[config.mk]
export PLATFORM = asap7
export DESIGN_NAME = seg_scan_display
export DESIGN_NICKNAME = d
export VERILOG_FILES = /design/src/rtl/seg_scan_display.sv
export SDC_FILE = /design/constraint.sdc
export NUM_CORES = 1
export LEC_CHECK = 0
export ABC_AREA = 1
export BUFFER_PORTS_ARGS = -buffer_cell BUFx2_ASAP7_75t_R
export CAP_MARGIN = 20
export CORE_ASPECT_RATIO = 0.9
export CORE_UTILIZATION = 57
export CORNER = TC
export CTS_CLUSTER_DIAMETER = 8
export DETAILED_ROUTE_END_ITERATION = 6
export GPL_TIMING_DRIVEN = 1
export PLACE_DENSITY_LB_ADDON = 0.15
export SYNTH_ARGS = -nofsm -noshare
export SYNTH_HDL_FRONTEND = slang
export SYNTH_SLANG_ARGS = --single-unit
[constraint.sdc]
# times in ps, capacitances in fF
create_clock -name clk -period 410 [get_ports clk]
set_clock_uncertainty 20 [all_clocks]
set_input_delay 20.5 -clock clk [delete_from_list [all_inputs] [get_ports clk]]
set_output_delay 20.5 -clock clk [all_outputs]
set_load 2 [all_outputs]
[src/rtl/seg_scan_display.sv]
// Multiplexed seven-segment scanner: captures a hex word, swaps the shown copy only at
// frame wrap, blanks leading zeros and drives registered, polarity-adjusted display pins.
module seg_scan_display #(
  parameter int NUM_DIGITS     = 8,
  parameter int REFRESH_DIV    = 100000,
  parameter bit SEG_ACTIVE_LOW = 1'b1,
  parameter bit AN_ACTIVE_LOW  = 1'b1,
  localparam int IW = (NUM_DIGITS > 1) ? $clog2(NUM_DIGITS) : 1,
  localparam int PW = $clog2(REFRESH_DIV)
) (
  input  logic                      clk,
  input  logic                      reset,
  input  logic [4*NUM_DIGITS-1:0]   data_in,
  input  logic                      data_valid,
  input  logic                      hold,
  input  logic                      blank_lz_en,
  input  logic [NUM_DIGITS-1:0]     dp_mask,
  output logic [6:0]                seg,
  output logic                      dp,
  output logic [NUM_DIGITS-1:0]     anode,
  output logic [IW-1:0]             digit_idx,
  output logic                      frame_done,
  output logic [4*NUM_DIGITS-1:0]   captured
);

  localparam logic [6:0]            SEG_OFF = SEG_ACTIVE_LOW ? 7'h7F : 7'h00;
  localparam logic                  DP_OFF  = SEG_ACTIVE_LOW ? 1'b1 : 1'b0;
  localparam logic [NUM_DIGITS-1:0] AN_OFF  = AN_ACTIVE_LOW ? {NUM_DIGITS{1'b1}} : {NUM_DIGITS{1'b0}};

  logic [PW-1:0]           prescaler_q, prescaler_d;
  logic [IW-1:0]           digit_idx_q, digit_idx_d;
  logic [4*NUM_DIGITS-1:0] captured_q, captured_d;
  logic [4*NUM_DIGITS-1:0] display_q, display_d;
  logic                    frame_done_q, frame_done_d;
  logic [6:0]              seg_q, seg_d;
  logic                    dp_q, dp_d;
  logic [NUM_DIGITS-1:0]   anode_q, anode_d;

  logic                    tick_s;
  logic                    wrap_s;
  logic [3:0]              nib_s;
  logic                    dp_sel_s;
  logic                    zero_run_s;
  logic                    zero_sel_s;
  logic                    blank_s;
  logic [NUM_DIGITS-1:0]   an_hot_s;

  // Standard {g,f,e,d,c,b,a} pattern with 1 meaning lit
  function automatic logic [6:0] hex7(input logic [3:0] v);
    logic [6:0] r;
    case (v)
      4'h0:    r = 7'b0111111;
      4'h1:    r = 7'b0000110;
      4'h2:    r = 7'b1011011;
      4'h3:    r = 7'b1001111;
      4'h4:    r = 7'b1100110;
      4'h5:    r = 7'b1101101;
      4'h6:    r = 7'b1111101;
      4'h7:    r = 7'b0000111;
      4'h8:    r = 7'b1111111;
      4'h9:    r = 7'b1101111;
      4'hA:    r = 7'b1110111;
      4'hB:    r = 7'b1111100;
      4'hC:    r = 7'b0111001;
      4'hD:    r = 7'b1011110;
      4'hE:    r = 7'b1111001;
      4'hF:    r = 7'b1110001;
      default: r = 7'b0000000;
    endcase
    return r;
  endfunction

  // Scan timing, capture and frame-boundary swap of the displayed word
  always_comb begin
    tick_s       = (prescaler_q == PW'(REFRESH_DIV - 1));
    wrap_s       = tick_s && (digit_idx_q == IW'(NUM_DIGITS - 1));
    prescaler_d  = prescaler_q + PW'(1);
    digit_idx_d  = digit_idx_q;
    captured_d   = captured_q;
    display_d    = display_q;
    frame_done_d = wrap_s;
    if (tick_s) begin
      prescaler_d = {PW{1'b0}};
      if (wrap_s) begin
        digit_idx_d = {IW{1'b0}};
        display_d   = captured_q;
      end else begin
        digit_idx_d = digit_idx_q + IW'(1);
      end
    end else begin
      prescaler_d = prescaler_q + PW'(1);
    end
    if (data_valid && !hold) begin
      captured_d = data_in;
    end else begin
      captured_d = captured_q;
    end
  end

  // Select the active nibble; zero_run_s tracks "all nibbles from the top down to i are zero"
  always_comb begin
    nib_s      = 4'h0;
    dp_sel_s   = 1'b0;
    zero_run_s = 1'b1;
    zero_sel_s = 1'b0;
    an_hot_s   = {NUM_DIGITS{1'b0}};
    for (int i = NUM_DIGITS - 1; i >= 0; i--) begin
      zero_run_s = zero_run_s && (display_q[4*i +: 4] == 4'h0);
      if (IW'(i) == digit_idx_q) begin
        nib_s       = display_q[4*i +: 4];
        dp_sel_s    = dp_mask[i];
        zero_sel_s  = zero_run_s;
        an_hot_s[i] = 1'b1;
      end else begin
        an_hot_s[i] = 1'b0;
      end
    end
    blank_s = blank_lz_en && (digit_idx_q != {IW{1'b0}}) && !dp_sel_s && zero_sel_s;
  end

  // Next values of the registered display pins
  always_comb begin
    seg_d   = SEG_OFF;
    dp_d    = DP_OFF;
    anode_d = AN_OFF;
    if (blank_s) begin
      seg_d   = SEG_OFF;
      dp_d    = DP_OFF;
      anode_d = AN_OFF;
    end else begin
      seg_d   = SEG_ACTIVE_LOW ? ~hex7(nib_s) : hex7(nib_s);
      dp_d    = dp_sel_s ? ~DP_OFF : DP_OFF;
      anode_d = AN_ACTIVE_LOW ? ~an_hot_s : an_hot_s;
    end
  end

  // State and output registers with synchronous active-low reset
  always_ff @(posedge clk) begin
    if (!reset) begin
      prescaler_q  <= {PW{1'b0}};
      digit_idx_q  <= {IW{1'b0}};
      captured_q   <= {(4*NUM_DIGITS){1'b0}};
      display_q    <= {(4*NUM_DIGITS){1'b0}};
      frame_done_q <= 1'b0;
      seg_q        <= SEG_OFF;
      dp_q         <= DP_OFF;
      anode_q      <= AN_OFF;
    end else begin
      prescaler_q  <= prescaler_d;
      digit_idx_q  <= digit_idx_d;
      captured_q   <= captured_d;
      display_q    <= display_d;
      frame_done_q <= frame_done_d;
      seg_q        <= seg_d;
      dp_q         <= dp_d;
      anode_q      <= anode_d;
    end
  end

  assign seg        = seg_q;
  assign dp         = dp_q;
  assign anode      = anode_q;
  assign digit_idx  = digit_idx_q;
  assign frame_done = frame_done_q;
  assign captured   = captured_q;

endmodule

==> results of run 1 <==
[layout make-up]
cell class	count	area, um^2
timing repair buffer	208	15.4
multi-input combinational	361	37.1
inverter	96	4.48
sequential	101	29.5
clock buffer	13	1.94
clock inverter	1	0.117
tap	78	2.27
fill	669	34.8
[synthesized netlist by cell type (13+ instances only)]
cell        n  share of area (%)
AND3x1     50                5.9
AND4x1     13                1.8
BUFx2      22                2.2
DFFHQNx1  101                 40
INVx1      88                5.2
NAND2x1    70                8.3
NAND2x2    14                2.8
NOR2x1     50                5.9
OA211x2    32                5.0
OA21x2     40                5.5
OAI21x1    17                2.7
OR4x1      16                2.2
[power breakdown]
part / internal, mW / leakage [nW] / switching, mW
sequential: 0.297 / 22.3 / 0.00541
clock: 0.0947 / 2.80 / 0.0946
combinational: 0.0372 / 63.3 / 0.0307
[cell usage in the layout, fill, tap and decap left out, types with 2 or more instances in the layout]
cell type  count
BUFx2        199
DFFHQNx1     101
INVx1         88
NAND2x1       70
AND3x1        50
NOR2x1        50
OA21x2        40
OA211x2       32
OAI21x1       17
OR4x1         16
NAND2x2       14
AND4x1        13
AOI21x1       11
AND2x2        10
BUFx4          9
BUFx3          9
NAND3x1        8
AOI22x1        5
INVx2          4
OR3x1          4
AND3x2         3
NOR2x2         3
AND5x1         3
AO21x1         3
INVx3          2
AND3x4         2
NOR3x1         2
BUFx24         2
BUFx6f         2
[cells by family after synthesis]
| logic type | count (synthesis) | share of synthesized area, % |
|---|---|---|
| flip-flops | 101 | 39.8 |
| buffers and inverters | 128 | 9.96 |
| AO/OA/AOI/OAI | 110 | 16.7 |
| AND/OR/NAND/NOR | 250 | 33.2 |
| XOR/XNOR | 1 | 0.217 |
[through the flow]
step / total power, mW / hold WS [ps] / setup WS [ps] / area [um^2]
CTS: 0.562 / 6.15 / 24.2 / 90.8
global placement: 0.365 / 36.2 / 36.4 / 81.4
floorplan: 0.348 / 19.6 / 63.9 / 73.9
detailed placement: 0.365 / 36.4 / 32.1 / 81.4
global route: 0.574 / 6.99 / 5.78 / 90.8
finish: 0.560 / 7.19 / 24.8 / 90.8
[routing by layer]
layer	wire [um]	vias to the layer above	track usage [%]
M1	-	2302	-
M2	576	2969	23.4
M3	715	308	20.1
M4	145	57	4.41
M5	34	0	2.02
M6	0	0	0
M7	0	-	0
[worst max-delay path, cell delays in order (launching register included)]
cell      delay, ps
DFFHQNx1         57
BUFx3            36
AND3x1           51
AOI22x1          26
AND3x1           28
AND3x1           28
AND2x2           24
AOI21x1          10
BUFx3            49
NAND2x2          20
BUFx2            21
[final timing paths]
check	end	slack (ps)	depth (start not counted)
worst max register to register	dp	25	10
worst min register to register	prescaler_q[2]	42	1
worst min-delay path	anode[0]	7	5
worst max-delay path	dp	25	10
[registers in the layout, summed over array words and instances (netlist names)]
signal	cells
anode	8
captured	32
prescaler_q	17
seg	7
frame_done	1
dp	1
display_q	32
digit_idx	3
==> summary.txt, run 1 <==
Synthesis
  • Post-synth cell types: 35
  • Synth Net Count: 635
  • Post-synthesis cell count: 590
  • Post-synthesis cell area: 73.9 um^2
  • #FFs+latches synth: 101
  • Fraction of registers with async set/reset: 0%
  • Syn. warnings: 1
  • Post-synthesis sequential area ratio: 39.8%
  • Mean Syn Cell Area: 0.125 um^2
  • Most common flop cell mapped by yosys: DFFHQNx1

Clock network
  • Post-CTS sizing: 0
  • Clock latency on the worst-skew pair: 68 ps
  • Hold-fix buffers, CTS: 101
  • Root Buffer: BUFx4
  • H-tree Lvls: 3
  • TritonCTS clock tree: done
  • Clock sink total: 101
  • Setup repair bufs after CTS: 0
  • CTS Buf Count: 9
  • Clock tree buffer depth: 2
  • Clock-pin slew on the worst setup and hold paths: 28 ps

Routing
  • Routed Antenna Nets: 0
  • Final WL: 1.47 mm
  • Via count: 5,636
  • Routed len/inst: 1.71 um
  • DR pass1 iterations: 4
  • Initial DRC count: 139
  • DR vias/cell: 6.57
  • Drt drc: 0

Setup path
  • CP Data Arrival Time: 420 ps
  • CP endpoint kind: register
  • RR Startpoint: digit_idx[2]
  • Worst Setup Path Type: register to register
  • WP data required: 445 ps
  • Worst setup SP type: register
  • CP startpoint: digit_idx[2]
  • CP Max Fanout: 16

Floorplan
  • I/O pin total: 97
  • Die Wd: 14.0 um
  • Core ar.: 126 um^2
  • Initial core utilization: 58.8%
  • Die area: 179 um^2
  • Die height: 12.8 um
  • Num rows: 39

Timing
  • RSZ-0062 raised after global routing: no
  • Tcrit/Tclk final: 94.0%
  • Final setup TNS: 0 ps
  • Hold Vio Cnt, Final: 0
  • Setup Viol. Count Final: 0
  • Final Max Slew Viols: 0
  • Maximum clock rate: 2600 MHz
  • Slew HR: 40.8%
  • Worst-margin pin slew: 189 ps
  • Fin crit period: 385 ps

Finish
  • Number of nets in the layout: 822
  • Area delta synth->final: 22.8%
  • N_diodes: 0
  • Proportion of layout cells with a drive suffix above 1: 43.2%
  • Final cell count without fillers: 858
  • Fin util: 72.3%

Placement
  • Cells after DPL: 743
  • DPL Wire Length: 1.02 mm
  • Gpl congestion: 0.595
  • # port buffers: 96

Global route
  • Vias in the first global route: 5,324
  • Global-route wire length before repair: 2.42 mm
  • Largest net degree at the start of global routing: 70
  • GRT overflow: 0
  • Total GRT Usage: 10.2%

Hold path
  • Hold WC Path Type: primary input to register
  • Hold_sp: reset

Status
  • Run status: finished clean

Pwr
  • VDD IR-drop max: 3.57 mV
  • Static Leak: 88.4 nW
  • Cell area power density: 6170 nW/um^2

Run
  • Maxcap violations: 0
(Power assumes the default switching activity.)
==> run 2, diff against run 1 <==
Settings changed: ABC_AREA 1 to unset, CORE_ASPECT_RATIO 0.9 to unset, CORE_UTILIZATION 57 to 56.
==> run 2 against run 1 <==
  * Utilization rose by 0.40 points
  * Clock power down 12%
  * Routed wire length is 12% lower
  * Flip-flop and latch count did not move
  * Setup slack better by 8.8 ps
  * Sequential power is essentially flat
  * Critical path type unchanged
  * Critical endpoint is now prescaler_q[16]
==> summary.txt, run 2 <==
Synthesis
  • Simple-Gate Fraction of Synth Area: 18.7% (was 33.2%)
  • Top cells by count, synth: DFFHQNx1, INVx1, AO21x1 (was DFFHQNx1, INVx1, NAND2x1)
  • Most common flop cell mapped by yosys: DFFHQNx1 (unchanged)
  • #FFs+latches synth: 101 (unchanged)
  • Largest area contributor in the netlist: DFFHQNx1 (unchanged)
  • Post-synth cell types: 34 (was 35)
  • Post-synthesis adder-cell area fraction: 0.201% (was 0%)
  • Syn. warnings: 1 (unchanged)
  • Synth Net Count: 531 (was 635)
  • Count leader, synth: DFFHQNx1 (unchanged)
  • Compound-Gate Fraction of Synth Area: 25.1% (was 16.7%)
  • Main combinational cell family by area after synthesis: compound AO/OA/AOI/OAI gates (was simple AND/OR/NAND/NOR gates)
  • Largest cells by area after synthesis: DFFHQNx1, OAI22x1, OA211x2 (was DFFHQNx1, NAND2x1, AND3x1)
  • Post-synthesis cell count: 486 (was 590)
  • Synth top area share: 45.2% (was 39.8%)
  • Share of the synthesized netlist area taken by xor and xnor gates: 1.99% (was 0.217%)
  • Post-synthesis cell area: 65.2 um^2 (was 73.9 um^2)
  • Fraction of registers with async set/reset: 0% (unchanged)
  • Mean Syn Cell Area: 0.134 um^2 (was 0.125 um^2)
  • Post-synthesis sequential area ratio: 45.2% (was 39.8%)

Routing
  • M3 wire len: 646 um (was 715 um)
  • DR vias/cell: 6.61 (was 6.57)
  • M4 Wirelength: 125 um (was 145 um)
  • Routed Antenna Nets: 0 (unchanged)
  • Routed len/inst: 1.72 um (was 1.71 um)
  • Via count: 4,986 (was 5,636)
  • DR pass1 iterations: 4 (unchanged)
  • Final WL: 1.30 mm (was 1.47 mm)
  • Initial DRC count: 156 (was 139)
  • Wire length on M2: 489 um (was 576 um)
  • Drt drc: 0 (unchanged)

Floorplan
  • I/O pin total: 97 (unchanged)
  • Die height: 12.8 um (about the same)
  • Die Wd: 12.8 um (was 14.0 um)
  • Initial core utilization: 57.6% (was 58.8%)
  • Core ar.: 113 um^2 (was 126 um^2)
  • Num rows: 39 (unchanged)
  • Die area: 164 um^2 (was 179 um^2)

Global route
  • GRT overflow: 0 (unchanged)
  • Largest net degree at the start of global routing: 45 (was 70)
  • Vias in the first global route: 4,865 (was 5,324)
  • Global-route wire length before repair: 2.14 mm (was 2.42 mm)
  • Total GRT Usage: 9.84% (was 10.2%)

Timing
  • Hold Vio Cnt, Final: 0 (unchanged)
  • Final setup TNS: 0 ps (unchanged)
  • Fin crit period: 376 ps (was 385 ps)
  • Setup Viol. Count Final: 0 (unchanged)
  • Worst-margin pin slew: 207 ps (was 189 ps)
  • Hold_ws: 3.95 ps (was 7.19 ps)
  • RSZ-0062 raised after global routing: no (unchanged)
  • Maximum clock rate: 2660 MHz (was 2600 MHz)
  • Final WS setup: 33.6 ps (was 24.8 ps)
  • Tcrit/Tclk final: 91.8% (was 94.0%)
  • Final Max Slew Viols: 0 (unchanged)
  • Slew HR: 35.2% (was 40.8%)

Clock network
  • Clock tree buffer depth: 2 (unchanged)
  • Setup repair bufs after CTS: 0 (unchanged)
  • H-tree Lvls: 3 (unchanged)
  • CTS Buf Count: 9 (unchanged)
  • Root Buffer: BUFx4 (unchanged)
  • Clock-pin slew on the worst setup and hold paths: 28 ps (about the same)
  • Clock sink total: 101 (unchanged)
  • TritonCTS clock tree: done (unchanged)
  • Clock latency on the worst-skew pair: 66 ps (was 68 ps)

Setup path
  • CP Data Arrival Time: 411 ps (was 420 ps)
  • Worst Setup Path Type: register to register (unchanged)
  • CP endpoint kind: register (unchanged)
  • Worst setup SP type: register (unchanged)
  • CP Max Fanout: 4 (was 16)
  • WP data required: 445 ps (about the same)

Finish
  • Proportion of layout cells with a drive suffix above 1: 45.9% (was 43.2%)
  • Most frequent cells in the layout: BUFx2, DFFHQNx1, INVx1 (unchanged)
  • Number of nets in the layout: 717 (was 822)
  • N_diodes: 0 (unchanged)
  • Fillers: 517 (was 669)
  • Commonest non-fill, non-tap cell in the layout: BUFx2 (unchanged)
  • Area delta synth->final: 26.1% (was 22.8%)

Placement
  • DPL Wire Length: 888 um (was 1.02 mm)
  • # port buffers: 96 (unchanged)
  • Pre-CTS setup slack: 32.2 ps (was 32.1 ps)
  • Gpl congestion: 0.589 (was 0.595)

Run
  • Maxcap violations: 0 (unchanged)

Hold path
  • Hold WC Path Type: primary input to register (unchanged)

Pwr
  • Cell area power density: 6590 nW/um^2 (was 6170 nW/um^2)
  • VDD IR-drop max: 3.97 mV (was 3.57 mV)
  • Static Leak: 77.3 nW (was 88.4 nW)
  • Overall Power: 0.542 mW (was 0.560 mW)

Status
  • Run status: finished clean (unchanged)
run 2: layout make-up:
type | instances | area [um^2] | share of cell area, %
clock buffers | 13 | 1.57 | 1.91
clock inverters | 2 | 0.190 | 0.230
inverters | 70 | 3.06 | 3.72
multi-input cells | 278 | 30.0 | 36.4
flip-flops and latches | 101 | 29.5 | 35.8
well taps | 78 | 2.27 | 2.77
repair buffers | 212 | 15.7 | 19.1
run 2: cell families after synthesis:
kind of cell / after synthesis
AND/OR/NAND/NOR: 132
flip-flops: 101
XOR/XNOR: 8
buffers and inverters: 107
AO/OA/AOI/OAI: 137
adder cells (fa/ha/maj): 1
run 2: worst paths after layout:
kind | start | end | slack, ps | depth (start not counted)
setup / recovery | prescaler_q[1] | prescaler_q[16] | 34 | 7
hold / removal | blank_lz_en | seg[3] | 4 | 4
setup reg to reg | prescaler_q[1] | prescaler_q[16] | 34 | 7
hold reg to reg | captured[17] | display_q[17] | 30 | 1
run 2: power by group:
part	switching [mW]	internal, mW	total (mW)	leakage [nW]
combinational	0.0309	0.0402	0.0711	52.7
clock	0.0931	0.0738	0.167	2.23
sequential	0.00604	0.298	0.304	22.3
run 2: stage by stage:
| step | instance area (um^2) | util, % | cells |
|---|---|---|---|
| 5_1_grt | 82.2 | 72.7 | 754 |
| 6_report | 82.2 | 72.7 | 754 |
| 3_5_place_dp | 73.0 | 64.5 | 637 |
| 3_3_place_gp | 73.0 | 64.5 | 637 |
| 2_1_floorplan | 65.2 | - | 486 |
| 4_1_cts | 82.2 | 72.7 | 754 |
run 2: metal layers:
metal | global-route usage [%] | vias to the layer above | part of all wire, %
M1 | - | 2053 | -
M2 | 21.2 | 2603 | 38
M3 | 19.8 | 278 | 50
M4 | 3.64 | 50 | 9.6
M5 | 3.51 | 2 | 2.9
M6 | 0 | 0 | 0
M7 | 0 | - | 0
run 2: timing repair:
action | 4_1_cts | 5_1_grt
endpoints found under the hold margin | 40 | 0
gates resized for setup | 0 | 0
hold buffers | 102 | 0
endpoints found under the setup margin | 0 | 0
run 2: worst max-delay path, cell delays in order, from the launching register on:
cell,delay [ps]
DFFHQNx1,68
OR5x1,51
OR5x1,53
OR3x1,41
OR3x1,42
OR3x1,46
OAI21x1,16
AND3x2,29
==> run 3, diff against run 2 <==
Settings changed: CTS_BUF_LIST set to BUFx16f_ASAP7_75t_R.
==> run 3 against run 2 <==
  * Setup slack got worse by 0.095 ps
  * Die area stayed put
  * Flip-flop and latch count unchanged
  * Critical endpoint is now display_q[19]
==> summary.txt, run 3 (synthesis gave the netlist of run 2 again) <==
Clock network
  • Clock latency on the worst-skew pair: 49 ps (was 66 ps)
  • CTS Buf Count: 9 (unchanged)
  • TritonCTS clock tree: done (unchanged)
  • H-tree Lvls: 3 (unchanged)
  • Clock sink total: 101 (unchanged)
  • Setup repair bufs after CTS: 0 (unchanged)
  • Post-CTS sizing: 0 (unchanged)
  • Hold-fix buffers, CTS: 51 (was 102)
  • Clock-pin slew on the worst setup and hold paths: 13 ps (was 28 ps)
  • Clock tree buffer depth: 2 (unchanged)
  • Root Buffer: BUFx16f (was BUFx4)

Timing
  • Tcrit/Tclk final: 91.8% (about the same)
  • Maximum clock rate: 2660 MHz (about the same)
  • Hold Vio Cnt, Final: 0 (unchanged)
  • RSZ-0062 raised after global routing: no (unchanged)
  • Fin crit period: 376 ps (about the same)
  • Final setup TNS: 0 ps (unchanged)
  • Worst-margin pin slew: 209 ps (was 207 ps)
  • Setup Viol. Count Final: 0 (unchanged)
  • Final WS setup: 33.5 ps (was 33.6 ps)
  • Final Max Slew Viols: 0 (unchanged)
  • Slew HR: 34.7% (was 35.2%)

Floorplan
  • I/O pin total: 97 (unchanged)
  • Core ar.: 113 um^2 (unchanged)
  • Die height: 12.8 um (unchanged)
  • Die area: 164 um^2 (unchanged)
  • Initial core utilization: 57.6% (unchanged)
  • Die Wd: 12.8 um (unchanged)
  • Num rows: 39 (unchanged)

Finish
  • N_diodes: 0 (unchanged)
  • Multi-input logic area: 30.0 um^2 (unchanged)
  • Most frequent cells in the layout: BUFx2, DFFHQNx1, INVx1 (unchanged)
  • Number of nets in the layout: 666 (was 717)
  • Fillers: 535 (was 517)
  • Area delta synth->final: 23.1% (was 26.1%)
  • Register area: 29.5 um^2 (unchanged)
  • Commonest non-fill, non-tap cell in the layout: BUFx2 (unchanged)
  • Proportion of layout cells with a drive suffix above 1: 41.0% (was 45.9%)
  • Final cell count without fillers: 703 (was 754)

Pwr
  • Static Leak: 76.0 nW (was 77.3 nW)
  • VDD IR-drop max: 5.11 mV (was 3.97 mV)
  • Cell area power density: 8120 nW/um^2 (was 6590 nW/um^2)

Setup path
  • Worst Setup Path Type: register to register (unchanged)
  • RR Startpoint: prescaler_q[15] (was prescaler_q[1])
  • Worst r2r path cells: 8 (was 7)
  • Crit path max-delay cell type: OR3x1 (was DFFHQNx1)
  • CP startpoint: prescaler_q[15] (was prescaler_q[1])
  • Crit path cell chain: INVx1 > AND4x1 > AND5x1 > AND2x2 > NAND2x1 > OR3x1 > BUFx3 > OAI22x1 (was OR5x1 > OR5x1 > OR3x1 > OR3x1 > OR3x1 > OAI21x1 > AND3x2)
  • Crit-path leading delay family: simple AND/OR/NAND/NOR gates (unchanged)
  • WP buf/inv: 2 (was 0)
  • Slowest stage delay, CP: 61 ps (was 68 ps)
  • CP Data Arrival Time: 385 ps (was 411 ps)
  • Critical path depth: 8 (was 7)
  • Flop-to-flop setup slack: 34 ps (about the same)
  • Worst setup SP type: register (unchanged)
  • CP Max Fanout: 10 (was 4)
  • R2R Path End: display_q[19] (was prescaler_q[16])
  • CP endpoint kind: register (unchanged)
  • WP data required: 418 ps (was 445 ps)
  • Critical path endpoint: display_q[19] (was prescaler_q[16])

Placement
  • Cells after DPL: 637 (unchanged)
  • # port buffers: 96 (unchanged)
  • Pre-CTS setup slack: 32.2 ps (unchanged)
  • DPL Wire Length: 888 um (unchanged)
  • Gpl congestion: 0.589 (unchanged)

Global route
  • GRT overflow: 0 (unchanged)
  • Largest net degree at the start of global routing: 45 (unchanged)
  • Vias in the first global route: 4,568 (was 4,865)
  • Total GRT Usage: 9.41% (was 9.84%)
  • Global-route wire length before repair: 2.04 mm (was 2.14 mm)

Routing
  • M4 Wirelength: 115 um (was 125 um)
  • Initial DRC count: 146 (was 156)
  • M3 wire len: 597 um (was 646 um)
  • DR vias/cell: 6.70 (was 6.61)
  • Via count: 4,709 (was 4,986)
  • Final WL: 1.24 mm (was 1.30 mm)
  • Routed Antenna Nets: 0 (unchanged)
  • Wire length on M2: 482 um (was 489 um)
  • DR pass1 iterations: 4 (unchanged)
  • Routed len/inst: 1.77 um (was 1.72 um)
  • Drt drc: 0 (unchanged)

Hold path
  • Hold Crit Depth: 3 (was 4)
  • Hold WC Path Type: primary input to register (unchanged)

Run
  • Maxcap violations: 0 (unchanged)

Status
  • Run status: finished clean (unchanged)
[run 3: cell types whose count changed in the layout (fill, tap and decap cells not counted), sizes merged]
cell  before  now
INV       72   75
BUF      225  171
[run 3: worst min-delay path, cell delays in order]
cell     delay (ps)
BUFx2            15
BUFx2            17
OA211x2          30
[run 3: how the worst min path moves through the flow]
stage                       startpoint  slack [ps]            end
final                      data_in[26]           1   captured[26]
after CTS                  data_in[18]        0.03   captured[18]
after floorplan            data_in[10]          20   captured[10]
after global placement    captured[13]          32  display_q[13]
after detailed placement  captured[13]          33  display_q[13]
after global routing       data_in[24]         0.2   captured[24]
[run 3: area by class of cell]
cell class | instances | share of cell area (%)
Multi-Input combinational cell | 278 | 37.3
Sequential cell | 101 | 36.7
Timing Repair Buffer | 161 | 14.9
Clock buffer | 10 | 4.00
Inverter | 70 | 3.81
Tap cell | 78 | 2.83
Clock inverter | 5 | 0.400
[run 3: routing by layer]
layer | vias to the layer above | part of all wire [%] | track usage (%)
M1 | 1951 | - | -
M2 | 2463 | 39 | 20.7
M3 | 248 | 48 | 18.1
M4 | 47 | 9.3 | 3.89
M5 | 0 | 3.8 | 3.61
M6 | 0 | 0 | 0
M7 | - | 0 | 0
[run 3: report_power, final]
part | internal (mW) | switching (mW) | leakage [nW]
clock | 0.171 | 0.110 | 5.42
combinational | 0.0334 | 0.0282 | 48.2
sequential | 0.303 | 0.00604 | 22.3
[run 3: stage by stage]
| stage | instance area, um^2 | total power [mW] | hold WS [ps] | util, % |
|---|---|---|---|---|
| 2_1_floorplan | 65.2 | 0.352 | 19.9 | - |
| 3_3_place_gp | 73.0 | 0.369 | 32.3 | 64.5 |
| 3_5_place_dp | 73.0 | 0.369 | 33.0 | 64.5 |
| 4_1_cts | 80.3 | 0.653 | 0.0273 | 70.9 |
| 5_1_grt | 80.3 | 0.666 | 0.178 | 70.9 |
| 6_report | 80.3 | 0.652 | 1.13 | 70.9 |
